<file path="config.mk">
export PLATFORM = ihp-sg13g2
export DESIGN_NAME = debug_dmi_arb
export DESIGN_NICKNAME = d
export VERILOG_FILES = /design/src/rtl/debug_dmi_arb.sv
export SDC_FILE = /design/constraint.sdc
export NUM_CORES = 1
export LEC_CHECK = 0
export BUFFER_PORTS_ARGS = -buffer_cell sg13g2_buf_2
export CAP_MARGIN = 40
export CORE_ASPECT_RATIO = 2
export CORE_MARGIN = 24
export CORE_UTILIZATION = 35
export DETAILED_ROUTE_END_ITERATION = 10
export SYNTH_ARGS = -nofsm -noshare
export SYNTH_HDL_FRONTEND = slang
export SYNTH_SLANG_ARGS = --single-unit
export TNS_END_PERCENT = 1
</file>
<file path="constraint.sdc">
create_clock -name TCK -period 1.2 [get_ports TCK]
set_input_delay 0.12 -clock TCK [delete_from_list [all_inputs] [get_ports TCK]]
set_output_delay 0.12 -clock TCK [all_outputs]
set_load 0.05 [all_outputs]
</file>
<file path="src/rtl/debug_dmi_arb.sv">
// -----------------------------------------------------------------------------
// debug_dmi_arb
// Arbitrates two debug requesters (R0, R1) onto a single debug-module access
// port. Requests are granted round-robin, issued to the debug module as a
// one-cycle DM_EN strobe, and completed with a one-cycle ACK to the requester.
//
// Ports
//   TCK, TRSTN          clock, asynchronous active-low reset
//   Rn_REQ/WR/AD/DO     requester n command (held until Rn_ACK)
//   Rn_ACK/ERR/DI       requester n completion pulse, timeout flag, read data
//   DM_EN/WR/AD/DO      access strobe and qualifiers to the debug module
//   DM_DI, DM_RDY       debug module read data and completion
//   BUSY                arbiter not idle
//
// Optional feature
//   DEBUG_DMI_ARB_TIMEOUT_EN  when defined, an access that sees no DM_RDY for
//                             TMO_CYCLES wait cycles completes with ERR=1.
// -----------------------------------------------------------------------------
module debug_dmi_arb #(
   parameter int unsigned AW         = 8,
   parameter logic [15:0] TMO_CYCLES = 16'd1023
) (
   input  logic          TCK,
   input  logic          TRSTN,
   input  logic          R0_REQ,
   input  logic          R0_WR,
   input  logic [AW-1:0] R0_AD,
   input  logic [31:0]   R0_DO,
   output logic          R0_ACK,
   output logic          R0_ERR,
   output logic [31:0]   R0_DI,
   input  logic          R1_REQ,
   input  logic          R1_WR,
   input  logic [AW-1:0] R1_AD,
   input  logic [31:0]   R1_DO,
   output logic          R1_ACK,
   output logic          R1_ERR,
   output logic [31:0]   R1_DI,
   output logic          DM_EN,
   output logic          DM_WR,
   output logic [AW-1:0] DM_AD,
   output logic [31:0]   DM_DO,
   input  logic [31:0]   DM_DI,
   input  logic          DM_RDY,
   output logic          BUSY
);

   localparam int unsigned DW = 32;
   localparam int unsigned CW = 16;

   typedef enum logic [1:0] {
      IDLE  = 2'd0,
      ISSUE = 2'd1,
      WAIT  = 2'd2,
      DONE  = 2'd3
   } state_e;

   state_e        state_q, state_d;
   logic          gnt_q, gnt_d;       // requester owning the current access
   logic          prio_q, prio_d;     // requester that wins a simultaneous request
   logic          sel;                // arbitration result for this cycle
   logic          dm_en_q, dm_en_d;
   logic          dm_wr_q, dm_wr_d;
   logic [AW-1:0] dm_ad_q, dm_ad_d;
   logic [DW-1:0] dm_do_q, dm_do_d;
   logic [1:0]    ack_q, ack_d;
   logic [DW-1:0] di0_q, di0_d;
   logic [DW-1:0] di1_q, di1_d;
   logic          busy_q, busy_d;
`ifdef DEBUG_DMI_ARB_TIMEOUT_EN
   logic [1:0]    err_q, err_d;
   logic [CW-1:0] cnt_q, cnt_d;
   logic          tmo_hit;
`endif

   // State register
   always_ff @(posedge TCK or negedge TRSTN) begin
      if (!TRSTN) begin
         state_q <= IDLE;
      end else begin
         state_q <= state_d;
      end
   end

   // Next-state, arbitration and registered-output logic
   always_comb begin
      state_d = state_q;
      gnt_d   = gnt_q;
      prio_d  = prio_q;
      dm_en_d = 1'b0;
      dm_wr_d = dm_wr_q;
      dm_ad_d = dm_ad_q;
      dm_do_d = dm_do_q;
      ack_d   = 2'b00;
      di0_d   = di0_q;
      di1_d   = di1_q;
`ifdef DEBUG_DMI_ARB_TIMEOUT_EN
      err_d   = 2'b00;
      cnt_d   = cnt_q;
      // Fires on the TMO_CYCLES-th wait edge without DM_RDY
      tmo_hit = ((CW + 1)'(cnt_q) + (CW + 1)'(1)) >= (CW + 1)'(TMO_CYCLES);
`endif
      // Sole requester wins; on a tie the priority pointer decides
      sel     = (R0_REQ && R1_REQ) ? prio_q : R1_REQ;

      case (state_q)
         IDLE: begin
            if (R0_REQ || R1_REQ) begin
               gnt_d   = sel;
               prio_d  = ~sel;
               dm_wr_d = sel ? R1_WR : R0_WR;
               dm_ad_d = sel ? R1_AD : R0_AD;
               dm_do_d = sel ? R1_DO : R0_DO;
               dm_en_d = 1'b1;
               state_d = ISSUE;
            end
         end
         ISSUE: begin
            state_d = WAIT;
`ifdef DEBUG_DMI_ARB_TIMEOUT_EN
            cnt_d   = '0;
`endif
         end
         WAIT: begin
            if (DM_RDY) begin
               ack_d[gnt_q] = 1'b1;
               if (!dm_wr_q) begin
                  if (gnt_q) begin
                     di1_d = DM_DI;
                  end else begin
                     di0_d = DM_DI;
                  end
               end
               state_d = DONE;
            end
`ifdef DEBUG_DMI_ARB_TIMEOUT_EN
            else if (tmo_hit) begin
               ack_d[gnt_q] = 1'b1;
               err_d[gnt_q] = 1'b1;
               state_d      = DONE;
            end else begin
               cnt_d = cnt_q + CW'(1);
            end
`endif
         end
         DONE: begin
            state_d = IDLE;
         end
         default: begin
            state_d = IDLE;
         end
      endcase

      busy_d = (state_d != IDLE);
   end

   // Output and datapath registers
   always_ff @(posedge TCK or negedge TRSTN) begin
      if (!TRSTN) begin
         gnt_q   <= 1'b0;
         prio_q  <= 1'b0;
         dm_en_q <= 1'b0;
         dm_wr_q <= 1'b0;
         dm_ad_q <= '0;
         dm_do_q <= '0;
         ack_q   <= 2'b00;
         di0_q   <= '0;
         di1_q   <= '0;
         busy_q  <= 1'b0;
`ifdef DEBUG_DMI_ARB_TIMEOUT_EN
         err_q   <= 2'b00;
         cnt_q   <= '0;
`endif
      end else begin
         gnt_q   <= gnt_d;
         prio_q  <= prio_d;
         dm_en_q <= dm_en_d;
         dm_wr_q <= dm_wr_d;
         dm_ad_q <= dm_ad_d;
         dm_do_q <= dm_do_d;
         ack_q   <= ack_d;
         di0_q   <= di0_d;
         di1_q   <= di1_d;
         busy_q  <= busy_d;
`ifdef DEBUG_DMI_ARB_TIMEOUT_EN
         err_q   <= err_d;
         cnt_q   <= cnt_d;
`endif
      end
   end

   assign DM_EN  = dm_en_q;
   assign DM_WR  = dm_wr_q;
   assign DM_AD  = dm_ad_q;
   assign DM_DO  = dm_do_q;
   assign R0_ACK = ack_q[0];
   assign R1_ACK = ack_q[1];
   assign R0_DI  = di0_q;
   assign R1_DI  = di1_q;
   assign BUSY   = busy_q;

`ifdef DEBUG_DMI_ARB_TIMEOUT_EN
   assign R0_ERR = err_q[0];
   assign R1_ERR = err_q[1];
`else
   // Without the timeout an access can only end on DM_RDY, so ERR never sets
   assign R0_ERR = 1'b0;
   assign R1_ERR = 1'b0;
   logic unused_tmo;
   assign unused_tmo = ^TMO_CYCLES;
`endif

endmodule

</file>
==> impl_metrics.json, run 1 <==
{
  "status": "complete, but fails checks",
  "failed_checks": "fanout limit",
  "dp_hpwl_um": 21500,
  "yosys_register_bits": 113,
  "diodes": 0,
  "worstPathRequired_ps": 1450,
  "cts-root-buf": "buf_8",
  "netlist_area_um2": 9399,
  "critPathTopFamily": "buffers and inverters",
  "drc": 0,
  "crit_slowest_cell": "dfrbpq_1",
  "seqCellArea_um2": 5536,
  "drive_above_1_share": 0.3673,
  "path_class": "flop to flop",
  "power.leakage_nw": 872.3,
  "maxSlewHeadroom": 0.9055,
  "cpPeakStageDelay_ps": 180,
  "worstSetupStartpointType": "flop",
  "grt.total_usage": 0.08330,
  "hold_slack_ps": 37.92,
  "multi_input_area_um2": 3148,
  "tightestPinTransition_ps": 236.8,
  "muxShareOfSynthArea": 0.1263,
  "syn_area_per_cell_um2": 20.75,
  "hold_violations": 0,
  "well_tap_count": 0,
  "clock_sinks": 113,
  "rr_worst_depth": 6,
  "routed_wl_um": 28620,
  "antenna_found_initial": 0,
  "yosys_most_used_dff": "dfrbpq_1",
  "start_util": 0.3582,
  "drt_first_pass_iters": 5,
  "crit_fanout": 8,
  "startpoint": "state_q[0]",
  "powerDensity_nw_per_um2": 1416,
  "synth_compound_area_frac": 0.1531,
  "core-area_um2": 26240,
  "cts_tree": "done",
  "finClkSkew_ps": 15.16,
  "cp_num_buf_inv": 3,
  "clock_latency_ps": 370,
  "crit_arrival_ps": 1410,
  "path_depth": 6,
  "synth_top_area_cell": "dfrbpq_1",
  "metal4_length_um": 1042,
  "grt_overflow_total": 0,
  "wl_per_cell_um": 32.75,
  "timing.rr.start": "state_q[0]",
  "rsz0062_at_grt": "true",
  "clk_pin_slew_ps": 30,
  "first_global_vias": 5417,
  "cp_cell_sequence": "nand3b_1, buf_2, nor3_2, buf_8, buf_4, mux2_1",
  "synthCells": 453,
  "ys_top_cells_by_area": "dfrbpq_1, mux2_1, a221oi_1, a22oi_1, and2_1",
  "vias_per_cell": 5.921,
  "ys.warnings.count": 1,
  "grt_pass1_wl_um": 41770,
  "fin_util": 0.5611,
  "yosysMostFrequentCell": "dfrbpq_1",
  "clk_path_buf_depth": 3,
  "max_freq_ghz": 0.8592,
  "grt_max_degree": 17,
  "synthTopCellsByCount": "dfrbpq_1, mux2_1, inv_1",
  "die_x_um": 163.9,
  "wl_metal2_um": 14370,
  "finalCritPeriodShare": 0.9699,
  "synthSimpleGateAreaFrac": 0.05387,
  "die_area_um2": 45840,
  "timing.rr.end": "R1_DI[3]",
  "hold_class": "primary input to flop",
  "period_minus_slack_ps": 1164,
  "synth_xor_area_frac": 0.001545,
  "numPortBuffers": 227,
  "antenna_left": 0,
  "fin_ws_ps": 36.09,
  "vias": 5175,
  "synth_top_area_frac": 0.5891,
  "ir_drop_mv": 19.55,
  "worstSetupEndpoint": "R1_DI[3]",
  "seq_area_frac_synth": 0.5891,
  "fillerInstances": 1309,
  "rows": 60,
  "drt_iter0_drc": 360,
  "gp_congestion": 0.5926,
  "nNetsFinal": 980,
  "area_growth_pct": 56.64,
  "cts_made_buffers": 49,
  "die_height_um": 279.7,
  "setup_viol": 0,
  "drv_fanout": 1,
  "r2r_slack_ps": 40,
  "drv_slew": 0,
  "route.metal3.wl_um": 13200,
  "h-tree-depth": 5,
  "place_ws_ps": -16.58,
  "maxCapViolCount": 0,
  "endpoint_kind": "flop",
  "synth_comb_area_leader": "compound AO/OA/AOI/OAI gates",
  "pin_count": 230,
  "synth.distinct_cells": 23
}
==> how the worst min path moves through the flow <==
stage,startpoint,end,depth (start not counted)
5_1_grt,R1_DO[8],DM_DO[8],4
6_report,DM_RDY,ack_q[1],4
3_3_place_gp,gnt_q,ack_q[0],1
2_1_floorplan,TRSTN,BUSY,0
3_5_place_dp,DM_DO[11],DM_DO[11],2
4_1_cts,DM_RDY,ack_q[1],4
==> area by class of cell <==
cell class              count  share of cell area
repair buffers            403              0.2848
flip-flops and latches    113              0.3760
tie cells                   2           0.0009860
clock buffers              49              0.1022
inverters                  45             0.01664
multi-input cells         247              0.2138
clock inverters            15            0.005546
==> registers in the layout, indices dropped and copies added, names as in the netlist <==
register	flops
DM_DO	32
R0_DI	32
R1_DI	32
DM_AD	8
ack_q	2
state_q	2
BUSY	1
DM_EN	1
DM_WR	1
gnt_q	1
prio_q	1
==> tightest hold or removal path: cells and delay by family <==
family | cells | cell delay, ps
simple gates | 2 | 90
buf+inv | 2 | 150
==> report_power, final <==
group | internal (mW) | switching [mW] | total [mW]
Clock | 3.98 | 1.59 | 5.57
Sequential | 7.56 | 0.660 | 8.22
Combinational | 2.39 | 4.67 | 7.06
==> routing by layer <==
layer | share of wire | up-vias | track usage
Metal2 | 0.50 | 2442 | 0.2025
Metal1 | - | 2553 | -
Metal4 | 0.036 | 2 | 0.003918
Metal5 | 0.000070 | - | 0
Metal3 | 0.46 | 178 | 0.1340
==> through the flow <==
stage | power, mW | TNS [ps] | cell area (µm²) | instances
6_report | 20.85 | 0 | 14720 | 874
5_1_grt | 21.66 | -43.90 | 14720 | 874
4_1_cts | 20.85 | 0 | 14680 | 871
3_5_place_dp | 15.08 | -99.98 | 11870 | 731
3_3_place_gp | 14.96 | 0 | 11870 | 731
2_1_floorplan | 12.66 | 0 | 9406 | 454
==> cells by family after synthesis <==
kind of cell           count (synthesis)
AND/OR/NAND/NOR                       55
AO/OA/AOI/OAI                        126
flip-flops                           113
other                                  1
multiplexers                          65
XOR/XNOR                               1
buffers and inverters                 92
==> placed cells by master (no fill, tap or decap), drive strengths merged <==
cell / instances
nand2: 2
xor2: 1
o21ai: 41
and2: 41
buf: 379
dlygate4sd3: 73
inv: 60
nor2: 5
dfrbpq: 113
tielo: 2
nand3b: 1
nor3: 2
a21oi: 3
a221oi: 41
nor2b: 1
mux2: 65
a22oi: 41
or2: 2
nand2b: 1
==> what timing repair did <==
action,4_1_cts,5_1_grt
setup endpoints to repair,17,29
setup buffers,3,3
hold buffers,73,0
gates resized for setup,1,6
pin swaps,1,2
hold endpoints to repair,105,0
No activity file was read; power rests on OpenSTA's default activity.
==> run 2: changes to the inputs <==
Settings changed: ABC_AREA set to 1.
==> impl_metrics.json, run 2 <==
{
  "status": "complete, but fails checks",
  "failed_checks": "fanout limit",
  "cts_tree": "done",
  "ys.warnings.count": 1,
  "synthCells": 620,
  "crit_fanout": 8,
  "vias": 5272,
  "hold_violations": 0,
  "p_sw_mw": 7.054,
  "fillerInstances": 1569,
  "grt_max_degree": 17,
  "pin_count": 230,
  "fin_util": 0.5378,
  "diodes": 0,
  "setup_viol": 0,
  "dp_hpwl_um": 21030,
  "finClkSkew_ps": 5.125,
  "fin_ws_ps": 94.53,
  "yosysMostFrequentCell": "nand3_1",
  "die_x_um": 168.4,
  "final_common_cell": "buf_2",
  "rsz0062_at_grt": "false",
  "drt_first_pass_iters": 4,
  "synth_top_area_cell": "dfrbpq_1",
  "clock_sinks": 113,
  "synth.distinct_cells": 19,
  "first_global_vias": 5686,
  "drv_fanout": 1,
  "final.setup.tns_ps": 0,
  "synth_xor_area_frac": 0.001429,
  "h-tree-depth": 5,
  "swShare": 0.3379,
  "layout_common_cells": "buf_2, nand3_1, nand2_2, dfrbpq_1, nand2_1",
  "place_ws_ps": 15.81,
  "synthSimpleGateAreaFrac": 0.3713,
  "clock_latency_ps": 370,
  "clock_power_share": 0.266,
  "powerDensity_nw_per_um2": 1358,
  "period_minus_slack_ps": 1105,
  "cts_made_buffers": 49,
  "cts-root-buf": "buf_8",
  "ys_top_cells_by_area": "dfrbpq_1, nand3_1, nand2_2, nand2_1, nand2b_1",
  "combPwrFrac": 0.344,
  "gp_congestion": 0.5543,
  "yosys_register_bits": 113,
  "worstSetupStartpointType": "flop",
  "numPortBuffers": 227,
  "vias_per_cell": 5.064,
  "drt_iter0_drc": 207,
  "dp_cells": 902,
  "power.internal_mw": 13.82,
  "hold_class": "primary input to flop",
  "path_class": "flop to flop",
  "tightestPinTransition_ps": 269.9,
  "drv_slew": 0,
  "grt_pass1_wl_um": 40610,
  "max_freq_ghz": 0.9046,
  "cts_setup_buffers": 0,
  "die_height_um": 288.9,
  "area_growth_pct": 51.33,
  "seq_area_frac_synth": 0.5451,
  "clk_pin_slew_ps": 20,
  "ir_drop_mv": 33.82,
  "antenna_left": 0,
  "maxSlewHeadroom": 0.8923,
  "power.leakage_nw": 965.8,
  "nNetsFinal": 1147,
  "core-area_um2": 28580,
  "endpoint_kind": "flop",
  "clk_path_buf_depth": 3,
  "drive_above_1_share": 0.4169,
  "routed_wl_um": 27220,
  "start_util": 0.3554,
  "wl_per_cell_um": 26.15,
  "worstPathRequired_ps": 1440,
  "r2r_slack_ps": 90,
  "grt.total_usage": 0.07513,
  "rows": 63,
  "synthTopCellsByCount": "nand3_1, nand2_2, dfrbpq_1, nand2_1, inv_1",
  "yosys_most_used_dff": "dfrbpq_1",
  "die_area_um2": 48660,
  "grt_overflow_total": 0,
  "drc": 0,
  "crit_arrival_ps": 1350,
  "final-instance-count-excl-fill": 1041,
  "netlist_area_um2": 10160,
  "finalCritPeriodShare": 0.9212,
  "well_tap_count": 0,
  "antenna_found_initial": 0,
  "maxCapViolCount": 0,
  "synth_comb_area_leader": "simple AND/OR/NAND/NOR gates",
  "synth_compound_area_frac": 0.002680,
  "syn_area_per_cell_um2": 16.38,
  "synth_top_area_frac": 0.5451,
  "muxShareOfSynthArea": 0,
  "power_frac_seq": 0.390
}
run 2: final timing paths:
check / from / end / cells past startpoint
min in group asynchronous: TRSTN / ack_q[1] / 2
max in group asynchronous: TRSTN / DM_DO[29] / 4
setup reg to reg: state_q[0] / R1_DI[26] / 7
setup / recovery: state_q[0] / R1_DI[26] / 7
hold / removal: R0_REQ / BUSY / 3
hold reg to reg: R1_DI[4] / R1_DI[4] / 2
run 2: per-stage QoR:
step           instance area (µm²)  hold WS (ps)  power (mW)
2_1_floorplan                10160         217.0       12.94
3_3_place_gp                 12540         275.7       15.23
3_5_place_dp                 12540         276.5       15.30
4_1_cts                      15360         13.21       21.07
5_1_grt                      15370         20.33       21.86
6_report                     15370         34.40       20.88
run 2: metal layers:
metal | up-vias | share of wire | track usage | routed length (µm)
Metal1 | 2895 | - | - | -
Metal2 | 2316 | 0.52 | 0.1813 | 14050
Metal3 | 61 | 0.47 | 0.1246 | 12880
Metal4 | 0 | 0.011 | 0 | 293
Metal5 | - | 0 | 0 | 0
run 2: what timing repair did:
action,CTS,global route
hold endpoints to repair,109,0
hold buffers,75,0
endpoints found under the setup margin,1,24
gates resized for setup,1,4
run 2: cell families (layout without fill, tap and decap cells):
| group | count (synthesis) | after routing |
|---|---|---|
| simple gates | 409 | 409 |
| xor+xnor | 1 | 1 |
| flops | 113 | 113 |
| buf+inv | 93 | 513 |
| other cells | 1 | 2 |
| compound gates | 3 | 3 |
run 2: critical path, cell delays in order (launching register included):
cell and delay (ps):
dfrbpq_1 210, inv_2 40, nand3_1 150, nor2b_2 120, buf_2 140, buf_2 150
nand3_1 120, nand2_2 50
run 2: power by group through the flow:
stage / clock network [mW] / logic [mW] / registers (mW)
global route: 5.84 / 7.75 / 8.27
global placement: 0 / 7.08 / 8.14
CTS: 5.62 / 7.29 / 8.15
finish: 5.55 / 7.19 / 8.14
floorplan: 0 / 2.23 / 10.7
detailed placement: 0 / 7.13 / 8.18
run 2: area by class of cell:
cell class | instances | area [µm²] | share of cell area
clock inverter | 15 | 81.65 | 0.005313
sequential | 113 | 5536 | 0.3602
clock buffer | 49 | 1504 | 0.09787
inverter | 46 | 252.2 | 0.01641
timing repair buffer | 403 | 4168 | 0.2712
multi-input combinational | 413 | 3812 | 0.2481
tie | 2 | 14.52 | 0.0009445
==> run 3: changes to the inputs <==
Settings changed: ABC_AREA 1 to unset, PLACE_DENSITY set to 0.58, SLEW_MARGIN set to 20.
==> impl_metrics.json, run 3 (synthesis gave the netlist of run 1 again) <==
{
  "power.leakage_nw": 859.2,
  "crit_slowest_cell": "dfrbpq_1",
  "setup_viol": 0,
  "place_ws_ps": 61.05,
  "endpoint_kind": "flop",
  "combPwrFrac": 0.337,
  "rsz0062_at_grt": "false",
  "antenna_left": 0,
  "failed_checks": "fanout limit",
  "dp_hpwl_um": 21580,
  "grt_pass1_wl_um": 40710,
  "gp_congestion": 0.5940,
  "cts_made_buffers": 49,
  "finClkSkew_ps": 8.854,
  "drt_first_pass_iters": 4,
  "maxCapViolCount": 0,
  "well_tap_count": 0,
  "final_common_cell": "buf_2",
  "swShare": 0.3290,
  "grt_overflow_total": 0,
  "first_global_vias": 5405,
  "vias": 5035,
  "drv_fanout": 1,
  "vias_per_cell": 5.781,
  "wl_per_cell_um": 31.97,
  "die_area_um2": 45840,
  "drt_iter0_drc": 268,
  "drv_slew": 0,
  "worstSetupStartpointType": "flop",
  "hold_class": "primary input to flop",
  "maxSlewHeadroom": 0.9053,
  "power_frac_seq": 0.397,
  "final.setup.tns_ps": 0,
  "cp_cell_sequence": "nand3b_1, nor3_2, buf_8, buf_2, mux2_1",
  "layout_common_cells": "buf_2, dfrbpq_1, dlygate4sd3_1, buf_1, mux2_1",
  "drive_above_1_share": 0.3628,
  "p_sw_mw": 6.815,
  "rows": 60,
  "clock_sinks": 113,
  "powerDensity_nw_per_um2": 1408,
  "clock_power_share": 0.266,
  "ir_drop_mv": 22.39,
  "clk_path_buf_depth": 3,
  "die_x_um": 163.9,
  "diodes": 0,
  "power.internal_mw": 13.90,
  "finalCritPeriodShare": 0.9492,
  "nNetsFinal": 977,
  "cts-root-buf": "buf_8",
  "numPortBuffers": 227,
  "h-tree-depth": 5,
  "tightestPinTransition_ps": 237.4,
  "grt.total_usage": 0.08092,
  "drc": 0,
  "clock_latency_ps": 360,
  "cts_setup_buffers": 0,
  "die_height_um": 279.7,
  "routed_wl_um": 27850,
  "crit_arrival_ps": 1380,
  "period_minus_slack_ps": 1139,
  "max_freq_ghz": 0.8779,
  "core-area_um2": 26240,
  "worstPathRequired_ps": 1440,
  "hold_violations": 0,
  "hold_slack_ps": 84.15,
  "cts_tree": "done",
  "antenna_found_initial": 0,
  "cpPeakStageDelay_ps": 220,
  "start_util": 0.3582,
  "clk_pin_slew_ps": 20,
  "path_class": "flop to flop",
  "crit_fanout": 8,
  "status": "complete, but fails checks",
  "fin_ws_ps": 60.97,
  "area_growth_pct": 56.49,
  "pin_count": 230,
  "grt_max_degree": 17
}
==> run 3: cell types whose count changed in the layout (fill, tap and decap cells not counted), moves of 61 or more <==
cell,delta
nand3_1,-147
nand2_2,-122
mux2_1,+61
nand2_1,-92
==> run 3: cell type report <==
cell class / instances / area (µm²)
Clock buffer: 49 / 1504
Tie cell: 2 / 14.52
Fill cell: 1379 / 11530
Inverter: 45 / 244.9
Timing Repair Buffer: 400 / 4173
Sequential cell: 113 / 5536
Clock inverter: 15 / 81.65
Multi-Input combinational cell: 247 / 3153
==> run 3: worst paths after layout <==
path / start / endpoint / slack [ps] / cells past startpoint
setup reg to reg: state_q[1] / R1_DI[3] / 60 / 5
min in group asynchronous: TRSTN / R1_DI[25] / 150 / 2
setup / recovery: state_q[1] / R1_DI[3] / 60 / 5
max in group asynchronous: TRSTN / R1_DI[3] / 670 / 3
hold / removal: R1_DO[27] / DM_DO[27] / 80 / 4
hold reg to reg: gnt_q / ack_q[0] / 290 / 1
==> run 3: layer usage <==
metal   GRT usage  wire length [µm]  vias up
Metal4   0.002351               583        2
Metal3     0.1405             14000      140
Metal2     0.1851             13270     2346
Metal5          0                 1        -
Metal1          -                 -     2547
==> run 3: stage by stage <==
stage                       util  total power [mW]  std cells  cell area [µm²]
after floorplan                -             12.66        454             9406
after global placement    0.4544             14.98        734            11920
after detailed placement  0.4544             15.11        734            11920
after CTS                 0.5603             20.84        871            14700
after global routing      0.5606             21.60        871            14710
final                     0.5606             20.72        871            14710
==> run 3: critical path: cells and delay by family, from the launching register on <==
family | cells | cell delay (ps)
mux | 1 | 190
simple gates | 2 | 340
buf+inv | 2 | 270
flops | 1 | 220
==> run 3: power groups by stage <==
| stage | clock network (mW) | registers, mW | logic [mW] |
|---|---|---|---|
| after floorplan | 0 | 10.9 | 1.78 |
| after global placement | 0 | 8.26 | 6.72 |
| after detailed placement | 0 | 8.25 | 6.86 |
| after CTS | 5.58 | 8.25 | 7.01 |
| after global routing | 5.81 | 8.38 | 7.41 |
| final | 5.51 | 8.23 | 6.97 |
==> run 3: what timing repair did <==
item / 4_1_cts / 5_1_grt
hold endpoints to repair: 105 / 0
endpoints found under the setup margin: 0 / 13
gates resized for setup: 0 / 2
hold buffers: 73 / 0
